<file path="src/rtl/osc_meas_ctrl.sv">
// osc_meas_ctrl: sequences one ring-oscillator measurement.
// The sequence is reset, a fixed gate window, a latch request/ack handshake,
// capture of the frozen count, and release. The result is presented as a
// one-cycle valid pulse.
//
// state   | meaning
// IDLE    | oscillator halted, waiting for start
// RESET   | counter held in reset for RST_CYCLES
// RUN     | gate window, oscillator counting for GATE_CYCLES
// REQ     | latch requested, waiting (bounded) for ack rise
// SETTLE  | ack seen, letting the latched count settle
// RELEASE | request dropped, waiting (bounded) for ack fall
// DONE    | one-cycle result_valid, then back to IDLE
module osc_meas_ctrl #(
  parameter int unsigned GATE_CYCLES   = 1000,
  parameter int unsigned RST_CYCLES    = 4,
  parameter int unsigned SETTLE_CYCLES = 2,
  parameter int unsigned ACK_TIMEOUT   = 1024
) (
  input  logic        ref_clk,
  input  logic        rst,
  input  logic        start,
  output logic        osc_rst,
  output logic        osc_halt,
  output logic        osc_latch_req,
  input  logic        osc_latch_ack,
  input  logic [31:0] osc_counter_latch,
  output logic        busy,
  output logic [31:0] result,
  output logic        result_valid,
  output logic        timeout_err
);

  localparam logic [31:0] LP_RST_LOAD    = 32'(RST_CYCLES - 1);
  localparam logic [31:0] LP_GATE_LOAD   = 32'(GATE_CYCLES - 1);
  localparam logic [31:0] LP_SETTLE_LOAD = 32'(SETTLE_CYCLES - 1);
  localparam logic [31:0] LP_ACK_LOAD    = 32'(ACK_TIMEOUT - 1);

  typedef enum logic [2:0] {
    S_IDLE, S_RESET, S_RUN, S_REQ, S_SETTLE, S_RELEASE, S_DONE
  } state_t;

  state_t      r_state;
  logic [31:0] r_cnt;
  logic        w_cnt_zero;

  assign w_cnt_zero = (r_cnt == 32'd0);

  // Control outputs for a state: {osc_rst, osc_halt, osc_latch_req, busy}.
  // Outputs are registered from the next state, so they line up with it.
  function automatic logic [3:0] f_outs(input state_t s);
    logic [3:0] v;
    case (s)
      S_IDLE:    v = 4'b0100;
      S_RESET:   v = 4'b1101;
      S_RUN:     v = 4'b0001;
      S_REQ:     v = 4'b0011;
      S_SETTLE:  v = 4'b0011;
      S_RELEASE: v = 4'b0001;
      S_DONE:    v = 4'b0101;
      default:   v = 4'b0100;
    endcase
    return v;
  endfunction

  // Measurement sequencer with shared down-counter and registered outputs.
  always_ff @(posedge ref_clk or posedge rst) begin
    if (rst) begin
      r_state       <= S_IDLE;
      r_cnt         <= 32'd0;
      osc_rst       <= 1'b1;
      osc_halt      <= 1'b1;
      osc_latch_req <= 1'b0;
      busy          <= 1'b0;
      result        <= 32'd0;
      result_valid  <= 1'b0;
      timeout_err   <= 1'b0;
    end else begin
      result_valid <= 1'b0;
      case (r_state)
        S_IDLE: begin
          if (start) begin
            r_state     <= S_RESET;
            r_cnt       <= LP_RST_LOAD;
            timeout_err <= 1'b0;
            {osc_rst, osc_halt, osc_latch_req, busy} <= f_outs(S_RESET);
          end else begin
            {osc_rst, osc_halt, osc_latch_req, busy} <= f_outs(S_IDLE);
          end
        end
        S_RESET: begin
          if (w_cnt_zero) begin
            r_state <= S_RUN;
            r_cnt   <= LP_GATE_LOAD;
            {osc_rst, osc_halt, osc_latch_req, busy} <= f_outs(S_RUN);
          end else begin
            r_cnt <= r_cnt - 32'd1;
          end
        end
        S_RUN: begin
          if (w_cnt_zero) begin
            r_state <= S_REQ;
            r_cnt   <= LP_ACK_LOAD;
            {osc_rst, osc_halt, osc_latch_req, busy} <= f_outs(S_REQ);
          end else begin
            r_cnt <= r_cnt - 32'd1;
          end
        end
        S_REQ: begin
          if (osc_latch_ack) begin
            r_state <= S_SETTLE;
            r_cnt   <= LP_SETTLE_LOAD;
            {osc_rst, osc_halt, osc_latch_req, busy} <= f_outs(S_SETTLE);
          end else if (w_cnt_zero) begin
            // No ack ever came: dead oscillator, nothing valid to report.
            r_state      <= S_DONE;
            timeout_err  <= 1'b1;
            result       <= 32'd0;
            result_valid <= 1'b1;
            {osc_rst, osc_halt, osc_latch_req, busy} <= f_outs(S_DONE);
          end else begin
            r_cnt <= r_cnt - 32'd1;
          end
        end
        S_SETTLE: begin
          if (w_cnt_zero) begin
            r_state <= S_RELEASE;
            r_cnt   <= LP_ACK_LOAD;
            result  <= osc_counter_latch;
            {osc_rst, osc_halt, osc_latch_req, busy} <= f_outs(S_RELEASE);
          end else begin
            r_cnt <= r_cnt - 32'd1;
          end
        end
        S_RELEASE: begin
          if (!osc_latch_ack || w_cnt_zero) begin
            // A stuck ack still keeps the count captured in SETTLE.
            r_state      <= S_DONE;
            result_valid <= 1'b1;
            if (osc_latch_ack) timeout_err <= 1'b1;
            {osc_rst, osc_halt, osc_latch_req, busy} <= f_outs(S_DONE);
          end else begin
            r_cnt <= r_cnt - 32'd1;
          end
        end
        S_DONE: begin
          r_state <= S_IDLE;
          {osc_rst, osc_halt, osc_latch_req, busy} <= f_outs(S_IDLE);
        end
        default: begin
          r_state <= S_IDLE;
          {osc_rst, osc_halt, osc_latch_req, busy} <= f_outs(S_IDLE);
        end
      endcase
    end
  end

endmodule

</file>
<file path="config.mk">
export PLATFORM = asap7
export DESIGN_NAME = osc_meas_ctrl
export DESIGN_NICKNAME = d
export VERILOG_FILES = /design/src/rtl/osc_meas_ctrl.sv
export SDC_FILE = /design/constraint.sdc
export NUM_CORES = 1
export LEC_CHECK = 0
export CAP_MARGIN = 25
export CORE_AREA = 1 1 13.1 13.3
export CORNER = BC
export DETAILED_ROUTE_END_ITERATION = 16
export DIE_AREA = 0 0 14.1 14.3
export DONT_BUFFER_PORTS = 1
export MAX_ROUTING_LAYER = M5
export PLACE_DENSITY = 0.73
export SLEW_MARGIN = 25
export SYNTH_ARGS = -nofsm -noshare
export SYNTH_HDL_FRONTEND = slang
export SYNTH_SLANG_ARGS = --single-unit
</file>
<file path="constraint.sdc">
# times in ps, capacitances in fF
create_clock -name ref_clk -period 299 [get_ports ref_clk]
set_input_delay 0 -clock ref_clk [delete_from_list [all_inputs] [get_ports ref_clk]]
set_output_delay 0 -clock ref_clk [all_outputs]
set_load 1 [all_outputs]
</file>
==> results of run 1 <==
==> routing by layer <==
metal / GRT usage, % / wire length [um] / vias up
M4: 2.54 / 166 / 44
M1: - / - / 2011
M5: 2.02 / 38 / 0
M7: - / 0 / -
M3: 18.2 / 806 / 422
M6: - / 0 / 0
M2: 18.9 / 516 / 2946
==> Yosys cell counts, drive strengths merged, types with 3 or more instances <==
cell type and instances:
NAND3 8, OR3 8, AND5 14, OA211 7, AOI21 4, OR4 3, AO221 3, OA31 12
DFFASRHQN 73, INV 73, BUF 28, OAI21 8, NAND2 17, OR2 4, AO32 6, NOR2 37
AND4 21, OA21 19, AO21 50, AND2 20, AND3 35
==> repair_timing <==
item	CTS	global route
resized for setup	0	1
hold buffers	128	42
endpoints found under the setup margin	0	14
hold endpoints to repair	77	27
==> cells by family (layout without fill, tap and decap cells) <==
| logic type | after synthesis | in the layout |
|---|---|---|
| simple gates | 170 | 170 |
| buf+inv | 101 | 275 |
| compound gates | 118 | 118 |
| flops | 73 | 73 |
| other cells | 1 | 73 |
==> critical path, stage by stage (launching register included) <==
cell,delay [ps]
DFFASRHQNx1,56
AND5x2,37
AND4x1,43
AND4x2,44
AND2x2,20
BUFx6f,21
NOR2x1,16
AO21x1,19
BUFx2,14
==> metrics by stage <==
stage / cell area, um^2 / worst slack (ps) / hold WS [ps] / power [W]
after floorplan: 67.3 / 39.7 / 2.92 / 0.00167
after global placement: 68.9 / 24.8 / 3.11 / 0.00173
after detailed placement: 68.9 / 19.5 / 3.20 / 0.00174
after CTS: 79.8 / 12.3 / -36.7 / 0.00205
after global routing: 82.8 / 2.39 / -0.107 / 0.00216
final: 82.8 / 1.29 / 1.08 / 0.00209
==> flip-flops by register name (all words and copies together), names as in the netlist <==
signal / flops
r_state: 3
osc_rst: 1
osc_latch_req: 1
result: 32
osc_halt: 1
busy: 1
result_valid: 1
r_cnt: 32
timeout_err: 1
==> power by group through the flow <==
| stage | Clock (W) | Combinational [W] | Sequential, W |
|---|---|---|---|
| 2_1_floorplan | 0 | 0.00104 | 0.000629 |
| 3_3_place_gp | 0 | 0.00108 | 0.000648 |
| 3_5_place_dp | 0 | 0.00109 | 0.000651 |
| 4_1_cts | 0.000233 | 0.00117 | 0.000642 |
| 5_1_grt | 0.000245 | 0.00126 | 0.000653 |
| 6_report | 0.000231 | 0.00121 | 0.000646 |
==> final timing paths <==
check                                            from                endpoint
worst max-delay path            r_cnt[23]$_DFFE_PP0P_  result[18]$_DFFE_PP0P_
worst min-delay path             osc_counter_latch[1]   result[1]$_DFFE_PP0P_
worst max register to register  r_cnt[23]$_DFFE_PP0P_  result[18]$_DFFE_PP0P_
worst min register to register   r_cnt[9]$_DFFE_PP0P_    r_cnt[9]$_DFFE_PP0P_
max in group asynchronous                         rst     osc_rst$_DFFE_PP1P_
min in group asynchronous                         rst  result[16]$_DFFE_PP0P_
==> area by class of cell <==
type / instances / area, um^2 / share of cell area, %
Inverter: 73 / 3.21 / 3.87
Multi-Input combinational cell: 288 / 30.7 / 37.0
Tap cell: 90 / 2.62 / 3.17
Clock buffer: 10 / 0.991 / 1.20
Tie cell: 73 / 3.19 / 3.85
Timing Repair Buffer: 186 / 14.0 / 16.9
Clock inverter: 6 / 0.510 / 0.616
Sequential cell: 73 / 27.7 / 33.4
==> impl_metrics.ini, run 1 <==
[cts]
worstSkewPairLatency_ps = 48
root_buffer = BUFx4
clk_pin_slew_ps = 19
numCtsBuffers = 9
cts_sinks = 73
cts_tree = built
cts_buffer_depth = 2
postCtsSetupRepairBufs = 0
htreeDepth = 3

[power_and_ir_drop]
vdd_drop_max_v = 0.00716
pwr-share-seq_pct = 31.0
leakage_nw = 46.7
internal-power_w = 0.00118
p_comb_share_pct = 58.0
p_clk_share_pct = 11.1
power_switching_w = 0.000909
cellPowerDensity_mw_per_mm2 = 25200
power.share.switching_pct = 43.5

[logic_synthesis]
async_reset_ff_share_pct = 100
synth-adder-area-share_pct = 0
synth_cell_types = 34
synth_area_um2 = 64.1
yosysWarnings = 1
synth_compound_area_share_pct = 21.4
synth.yosys.seq_area_share_pct = 43.2
avgSynthCellArea_um2 = 0.138
synth_seq_cells = 73
synth_top_area_cell = DFFASRHQNx1
synthSimpleGateAreaFrac_pct = 26.4
synth_comb_area_leader = simple AND/OR/NAND/NOR gates
synthFlopType = DFFASRHQNx1
synth_top_area_share_pct = 43.2
synth_cells = 463
synthXorXnorAreaFrac_pct = 0
synth_area_leaders = DFFASRHQNx1 43%, AO21x1 6.8%, NOR2x1 5.0%

[floorplan]
dieWidth_um = 14.1
rows = 45
initial_core_util_pct = 43.8
ios = 74
die_height_um = 14.3
core_um2 = 146
die_area_um2 = 202

[finish]
final_util_pct = 56.6
area_growth_pct = 29.2
diodes = 0
stdcell_count = 799
nFillCells = 603
final_cell_mix = 171 x BUFx2, 73 x DFFASRHQNx1, 73 x TIEHIx1, 72 x INVx1, 50 x AO21x1
final_common_cell = BUFx2
final_layout_size_suffix_gt1_share_pct = 38.4
nNetsFinal = 740

[routing]
via_per_inst = 6.79
wl_per_cell_um = 1.91
drtAntennaViolNets = 0
totalWireLength_mm = 1.53
drc_errors = 0
first_pass_iters = 4
drtIter0Drc = 228
num_vias = 5423

[sta]
fmax_ghz = 3.36
fin_tns_setup_ps = 0
finClkSkew_ps = 3.48
min_period_over_period_pct = 99.6
slew_viol_final = 0
hold_violations = 0
timing.slew.headroom_pct = 64.7
rsz0062_at_grt = no
fin_crit_ps = 298
setup_viol = 0
worst_pin_slew_ps = 113

[placement]
port_buffers = 0
gp_congestion = 0.652
dp_hpwl_um = 876
dp.cells = 613

[grt]
grt_pass1_wl_mm = 2.30
grt_usage_pct = 11.2
grt_pass1_vias = 4849
grt_max_degree = 33
grt_overflow_total = 0

[setup_path]
worstPathMaxFanout = 32
r2r_cells = 8
reg2reg_slack_ps = 1
crit_path_start_kind = register
worstSetupEndpointType = register
required_ps = 343
worstPathArrival_ps = 342
worst-setup-path-type = register to register

[run]
cap_viol_max_count = 0

[hold_path]
min_path_cells = 5
worstHoldPathType = input pin to register

[run_status]
outcome = completed
(Power assumes the default switching activity.)
==> run 2: changes to the inputs <==
- BUFFER_PORTS_ARGS: unset -> -buffer_cell BUFx2_ASAP7_75t_R
- DONT_BUFFER_PORTS: 1 -> unset
- PLACE_DENSITY: 0.73 -> 0.78
==> run 2 against run 1 <==
Against the previous run: critical path depth is 1 higher; first-iteration DRC count is 35% lower; largest power group unchanged; combinational power is 7% higher; design area is 4.3% higher; critical path type unchanged; routed wire length is 1.2% higher; flip-flop and latch count stayed put.
==> impl_metrics.ini, run 2 (synthesis gave the netlist of run 1 again) <==
[finish]
top_regs = r_cnt (32), result (32), r_state (3)
area_growth_pct = 34.8
final_layout_size_suffix_gt1_share_pct = 41.8
stdcell_area_um2 = 86.4
diodes = 0
nNetsFinal = 783
final_common_cell = BUFx2
final_cell_mix = 211 x BUFx2, 73 x DFFASRHQNx1, 73 x TIEHIx1, 72 x INVx1, 50 x AO21x1

[cts]
postCtsSetupRepairBufs = 0
cts_tree = built
htreeDepth = 3
worstSkewPairLatency_ps = 49
holdBufCountCts = 136
root_buffer = BUFx4
cts_sinks = 73
cts_resized = 0
numCtsBuffers = 9
cts_buffer_depth = 2
clk_pin_slew_ps = 18

[grt]
grt_usage_pct = 12.3
grt_max_degree = 40
grt_pass1_vias = 5189
grt_pass1_wl_mm = 2.51
grt_overflow_total = 0

[floorplan]
core_um2 = 146
dieWidth_um = 14.1
rows = 45
ios = 74
die_height_um = 14.3
die_area_um2 = 202
initial_core_util_pct = 43.8

[placement]
port_buffers = 73
gp_congestion = 0.615
dp_hpwl_um = 960
placed_cell_area_um2 = 74.7

[sta]
worst_pin_slew_ps = 135
hold_violations = 0
slew_viol_final = 0
fmax_ghz = 3.48
rsz0062_at_grt = no
finClkSkew_ps = 3.79
min_period_over_period_pct = 96.1
fin_tns_setup_ps = 0
fin_crit_ps = 287
setup_viol = 0
timing.slew.headroom_pct = 57.8

[setup_path]
r2r_end = result[21]$_DFFE_PP0P_
crit_path_start_kind = register
worstPathArrival_ps = 333
critPathMaxStageDelay_ps = 56
crit_path_start = r_cnt[23]$_DFFE_PP0P_
critical_path.top_delay_family = simple AND/OR/NAND/NOR gates
worstPathMaxFanout = 23
r2r_cells = 9
cp_num_buf_inv = 3
worstSetupEndpointType = register
cp_common_cell = AND4x1
reg2reg_slack_ps = 12
crit_slowest_cell = DFFASRHQNx1
worst-setup-path-type = register to register
crit_chain = AND5x2 > AND4x1 > BUFx3 > AND4x1 > AND2x2 > BUFx6f > NOR2x1 > AO21x1 > BUFx2
required_ps = 344
r2r_start = r_cnt[23]$_DFFE_PP0P_

[run_status]
outcome = completed

[routing]
wl_per_cell_um = 1.84
drc_errors = 0
via_per_inst = 6.57
drtIter0Drc = 148
wl_m2_um = 532
totalWireLength_mm = 1.55
dr_wl_m3_um = 831
num_vias = 5533
wl_m4_um = 157
drtAntennaViolNets = 0
first_pass_iters = 4

[hold_path]
min_to = r_state[2]$_DFFE_PP0P_
hold_path_startpoint = osc_latch_ack
worstHoldPathType = input pin to register
min_path_cells = 4

[power_and_ir_drop]
cellPowerDensity_mw_per_mm2 = 25500
leakage_nw = 51.0
vdd_drop_max_v = 0.00644

[run]
cap_viol_max_count = 0
-- run 2: cell count changes in the layout (fill, tap and decap cells not counted), sizes merged --
cell,previous run,this run
BUF,196,242
INV,79,76
-- run 2: worst max path at each step --
stage	to	slack, ps	cells past startpoint
6_report	result[21]$_DFFE_PP0P_	12	9
5_1_grt	result[21]$_DFFE_PP0P_	8	9
4_1_cts	result[21]$_DFFE_PP0P_	20	9
3_5_place_dp	r_cnt[0]$_DFFE_PP0P_	32	7
3_3_place_gp	r_cnt[0]$_DFFE_PP0P_	33	7
2_1_floorplan	r_cnt[1]$_DFFE_PP0P_	40	8
-- run 2: routing by layer --
layer	global-route usage, %	share of wire, %	vias to the layer above
M7	-	0	-
M6	-	0	0
M5	1.60	1.7	0
M4	3.06	10	35
M3	20.4	54	399
M2	20.8	34	3002
M1	-	-	2097
-- run 2: worst min-delay path, cell delays in order --
cell     delay [ps]
BUFx2            10
BUFx2            17
OA211x2          22
OR2x2            16
-- run 2: cell type report --
type,count,area (um^2)
Tap cell,90,2.62
Inverter,73,3.21
Tie cell,73,3.19
Timing Repair Buffer,229,17.3
Sequential cell,73,27.7
Clock buffer,13,1.53
Multi-Input combinational cell,288,30.6
Fill cell,623,59.9
Clock inverter,3,0.262
-- run 2: where the power goes --
group          total, W  leakage, nW  switching (W)  internal [W]
combinational   0.00129         41.1       0.000648      0.000643
clock          0.000270         1.42       0.000138      0.000132
sequential     0.000643         8.48       0.000132      0.000511
total           0.00220         51.0       0.000918       0.00129
-- run 2: per-stage QoR --
| stage | std cells | setup WS [ps] | utilization (%) | total power [W] | hold WS (ps) |
|---|---|---|---|---|---|
| after floorplan | 535 | 39.7 | - | 0.00167 | 2.92 |
| after global placement | 690 | 33.4 | 51.1 | 0.00182 | 14.8 |
| after detailed placement | 690 | 31.7 | 51.1 | 0.00184 | 14.9 |
| after CTS | 842 | 20.4 | 59.1 | 0.00219 | 3.16 |
| after global routing | 842 | 7.68 | 59.1 | 0.00227 | 2.86 |
| final | 842 | 11.7 | 59.1 | 0.00220 | 4.78 |
==> run 3: changes to the inputs <==
- MAX_ROUTING_LAYER: M5 -> unset
==> run 3 against run 2 <==
Against the previous run: core utilization unchanged; sequential power about the same; clock skew is essentially flat; via count increased by 1.6%; critical path type unchanged; power grew 0.23%; critical endpoint is now result[13]$_DFFE_PP0P_; worst hold slack got worse by 3.9 ps; clock-buffer cell count did not move.
==> impl_metrics.ini, run 3 (synthesis gave the netlist of run 1 again) <==
[sta]
worst_pin_slew_ps = 138
slew_viol_final = 0
setup_viol = 0
fin_crit_ps = 288
min_period_over_period_pct = 96.5
fin_tns_setup_ps = 0
fin_ws_ps = 10.5
finClkSkew_ps = 3.77
rsz0062_at_grt = no
timing.slew.headroom_pct = 56.9
hold_violations = 0
fmax_ghz = 3.47

[grt]
grt_max_degree = 40
grt_pass1_wl_mm = 2.54
grt_overflow_total = 0
grt_pass1_vias = 5240
grt_usage_pct = 9.58

[floorplan]
rows = 45
dieWidth_um = 14.1
core_um2 = 146
initial_core_util_pct = 43.8
die_height_um = 14.3
die_area_um2 = 202
ios = 74

[cts]
cts_sinks = 73
clk_pin_slew_ps = 19
cts_buffer_depth = 2
htreeDepth = 3
cts_tree = built
cts_resized = 0
root_buffer = BUFx4
holdBufCountCts = 136
worstSkewPairLatency_ps = 49
numCtsBuffers = 9
postCtsSetupRepairBufs = 0

[finish]
top_regs = r_cnt (32), result (32), r_state (3)
final_layout_size_suffix_gt1_share_pct = 41.8
stdcell_count = 842
diodes = 0
final_cell_mix = 211 x BUFx2, 73 x DFFASRHQNx1, 73 x TIEHIx1, 72 x INVx1, 50 x AO21x1
area_growth_pct = 34.8
seq_area_um2 = 27.7
nFillCells = 638
final_common_cell = BUFx2
nNetsFinal = 783
multiInputGateArea_um2 = 30.6

[setup_path]
critPathMaxStageDelay_ps = 56
worst-setup-path-type = register to register
worstSetupEndpointType = register
critical_path.top_delay_family = simple AND/OR/NAND/NOR gates
worstPathMaxFanout = 23
cp_num_buf_inv = 3
crit_chain = AND5x2 > AND4x1 > BUFx3 > AND4x1 > AND2x2 > BUFx6f > NOR2x1 > AO21x1 > BUFx2
worstPathArrival_ps = 333
reg2reg_slack_ps = 11
cp_common_cell = AND4x1
crit_path_start_kind = register
required_ps = 344
crit_slowest_cell = DFFASRHQNx1

[routing]
via_per_inst = 6.68
wl_per_cell_um = 1.87
num_vias = 5623
first_pass_iters = 4
drtIter0Drc = 129
drtAntennaViolNets = 0
drc_errors = 0
totalWireLength_mm = 1.57

[run]
cap_viol_max_count = 0

[placement]
port_buffers = 73
gp_congestion = 0.564
dp.cells = 690
dp_hpwl_um = 960
dp_slack_ps = 30.3

[power_and_ir_drop]
p_total_w = 0.00221
cellPowerDensity_mw_per_mm2 = 25600
vdd_drop_max_v = 0.00694
leakage_nw = 51.0

[run_status]
outcome = completed

[hold_path]
worstHoldPathType = input pin to async pin
## run 3: cell counts in the layout (fill, tap and decap cells not counted)
No cell type changed its count.
## run 3: where the power goes
part           internal, W  leakage [nW]  total (W)  switching [W]
combinational     0.000643          41.1    0.00130       0.000653
clock             0.000131          1.42   0.000268       0.000137
sequential        0.000511          8.48   0.000644       0.000133
## run 3: per-layer routing
layer	vias to the layer above	share of wire, %	track usage [%]	wire [um]
M5	2	2.7	2.18	43
M7	-	0	0	0
M6	0	0.064	0	1
M1	2097	-	-	-
M2	3069	34	21.1	533
M4	46	11	3.29	176
M3	409	52	20.0	816
## run 3: tightest hold or removal path, stage by stage
cell and delay [ps]:
BUFx2 10, BUFx2 12, BUFx2 13, INVx2 44
## run 3: final cells by class
| type | instances | area share (%) |
|---|---|---|
| Tap cell | 90 | 3.04 |
| Timing Repair Buffer | 229 | 20.0 |
| Tie cell | 73 | 3.69 |
| Inverter | 73 | 3.71 |
| Clock buffer | 13 | 1.77 |
| Clock inverter | 3 | 0.304 |
| Multi-Input combinational cell | 288 | 35.5 |
| Sequential cell | 73 | 32.0 |
## run 3: final timing paths
check,from,end,cells after the start
worst max-delay path,r_cnt[23]$_DFFE_PP0P_,result[13]$_DFFE_PP0P_,9
worst min-delay path,rst,result[2]$_DFFE_PP0P_,4
worst max register to register,r_cnt[23]$_DFFE_PP0P_,result[13]$_DFFE_PP0P_,9
worst min register to register,r_cnt[9]$_DFFE_PP0P_,r_cnt[9]$_DFFE_PP0P_,1
max in group asynchronous,rst,osc_latch_req$_DFFE_PP0P_,5
min in group ref_clk,osc_latch_ack,r_state[2]$_DFFE_PP0P_,4
## run 3: metrics by stage
stage                     hold slack [ps]  util (%)  area [um^2]
final                               0.905      59.1         86.4
after global routing                0.959      59.1         86.4
after CTS                            2.66      59.1         86.4
after detailed placement             15.0      51.1         74.7
after global placement               14.8      51.1         74.7
after floorplan                      2.92         -         67.3
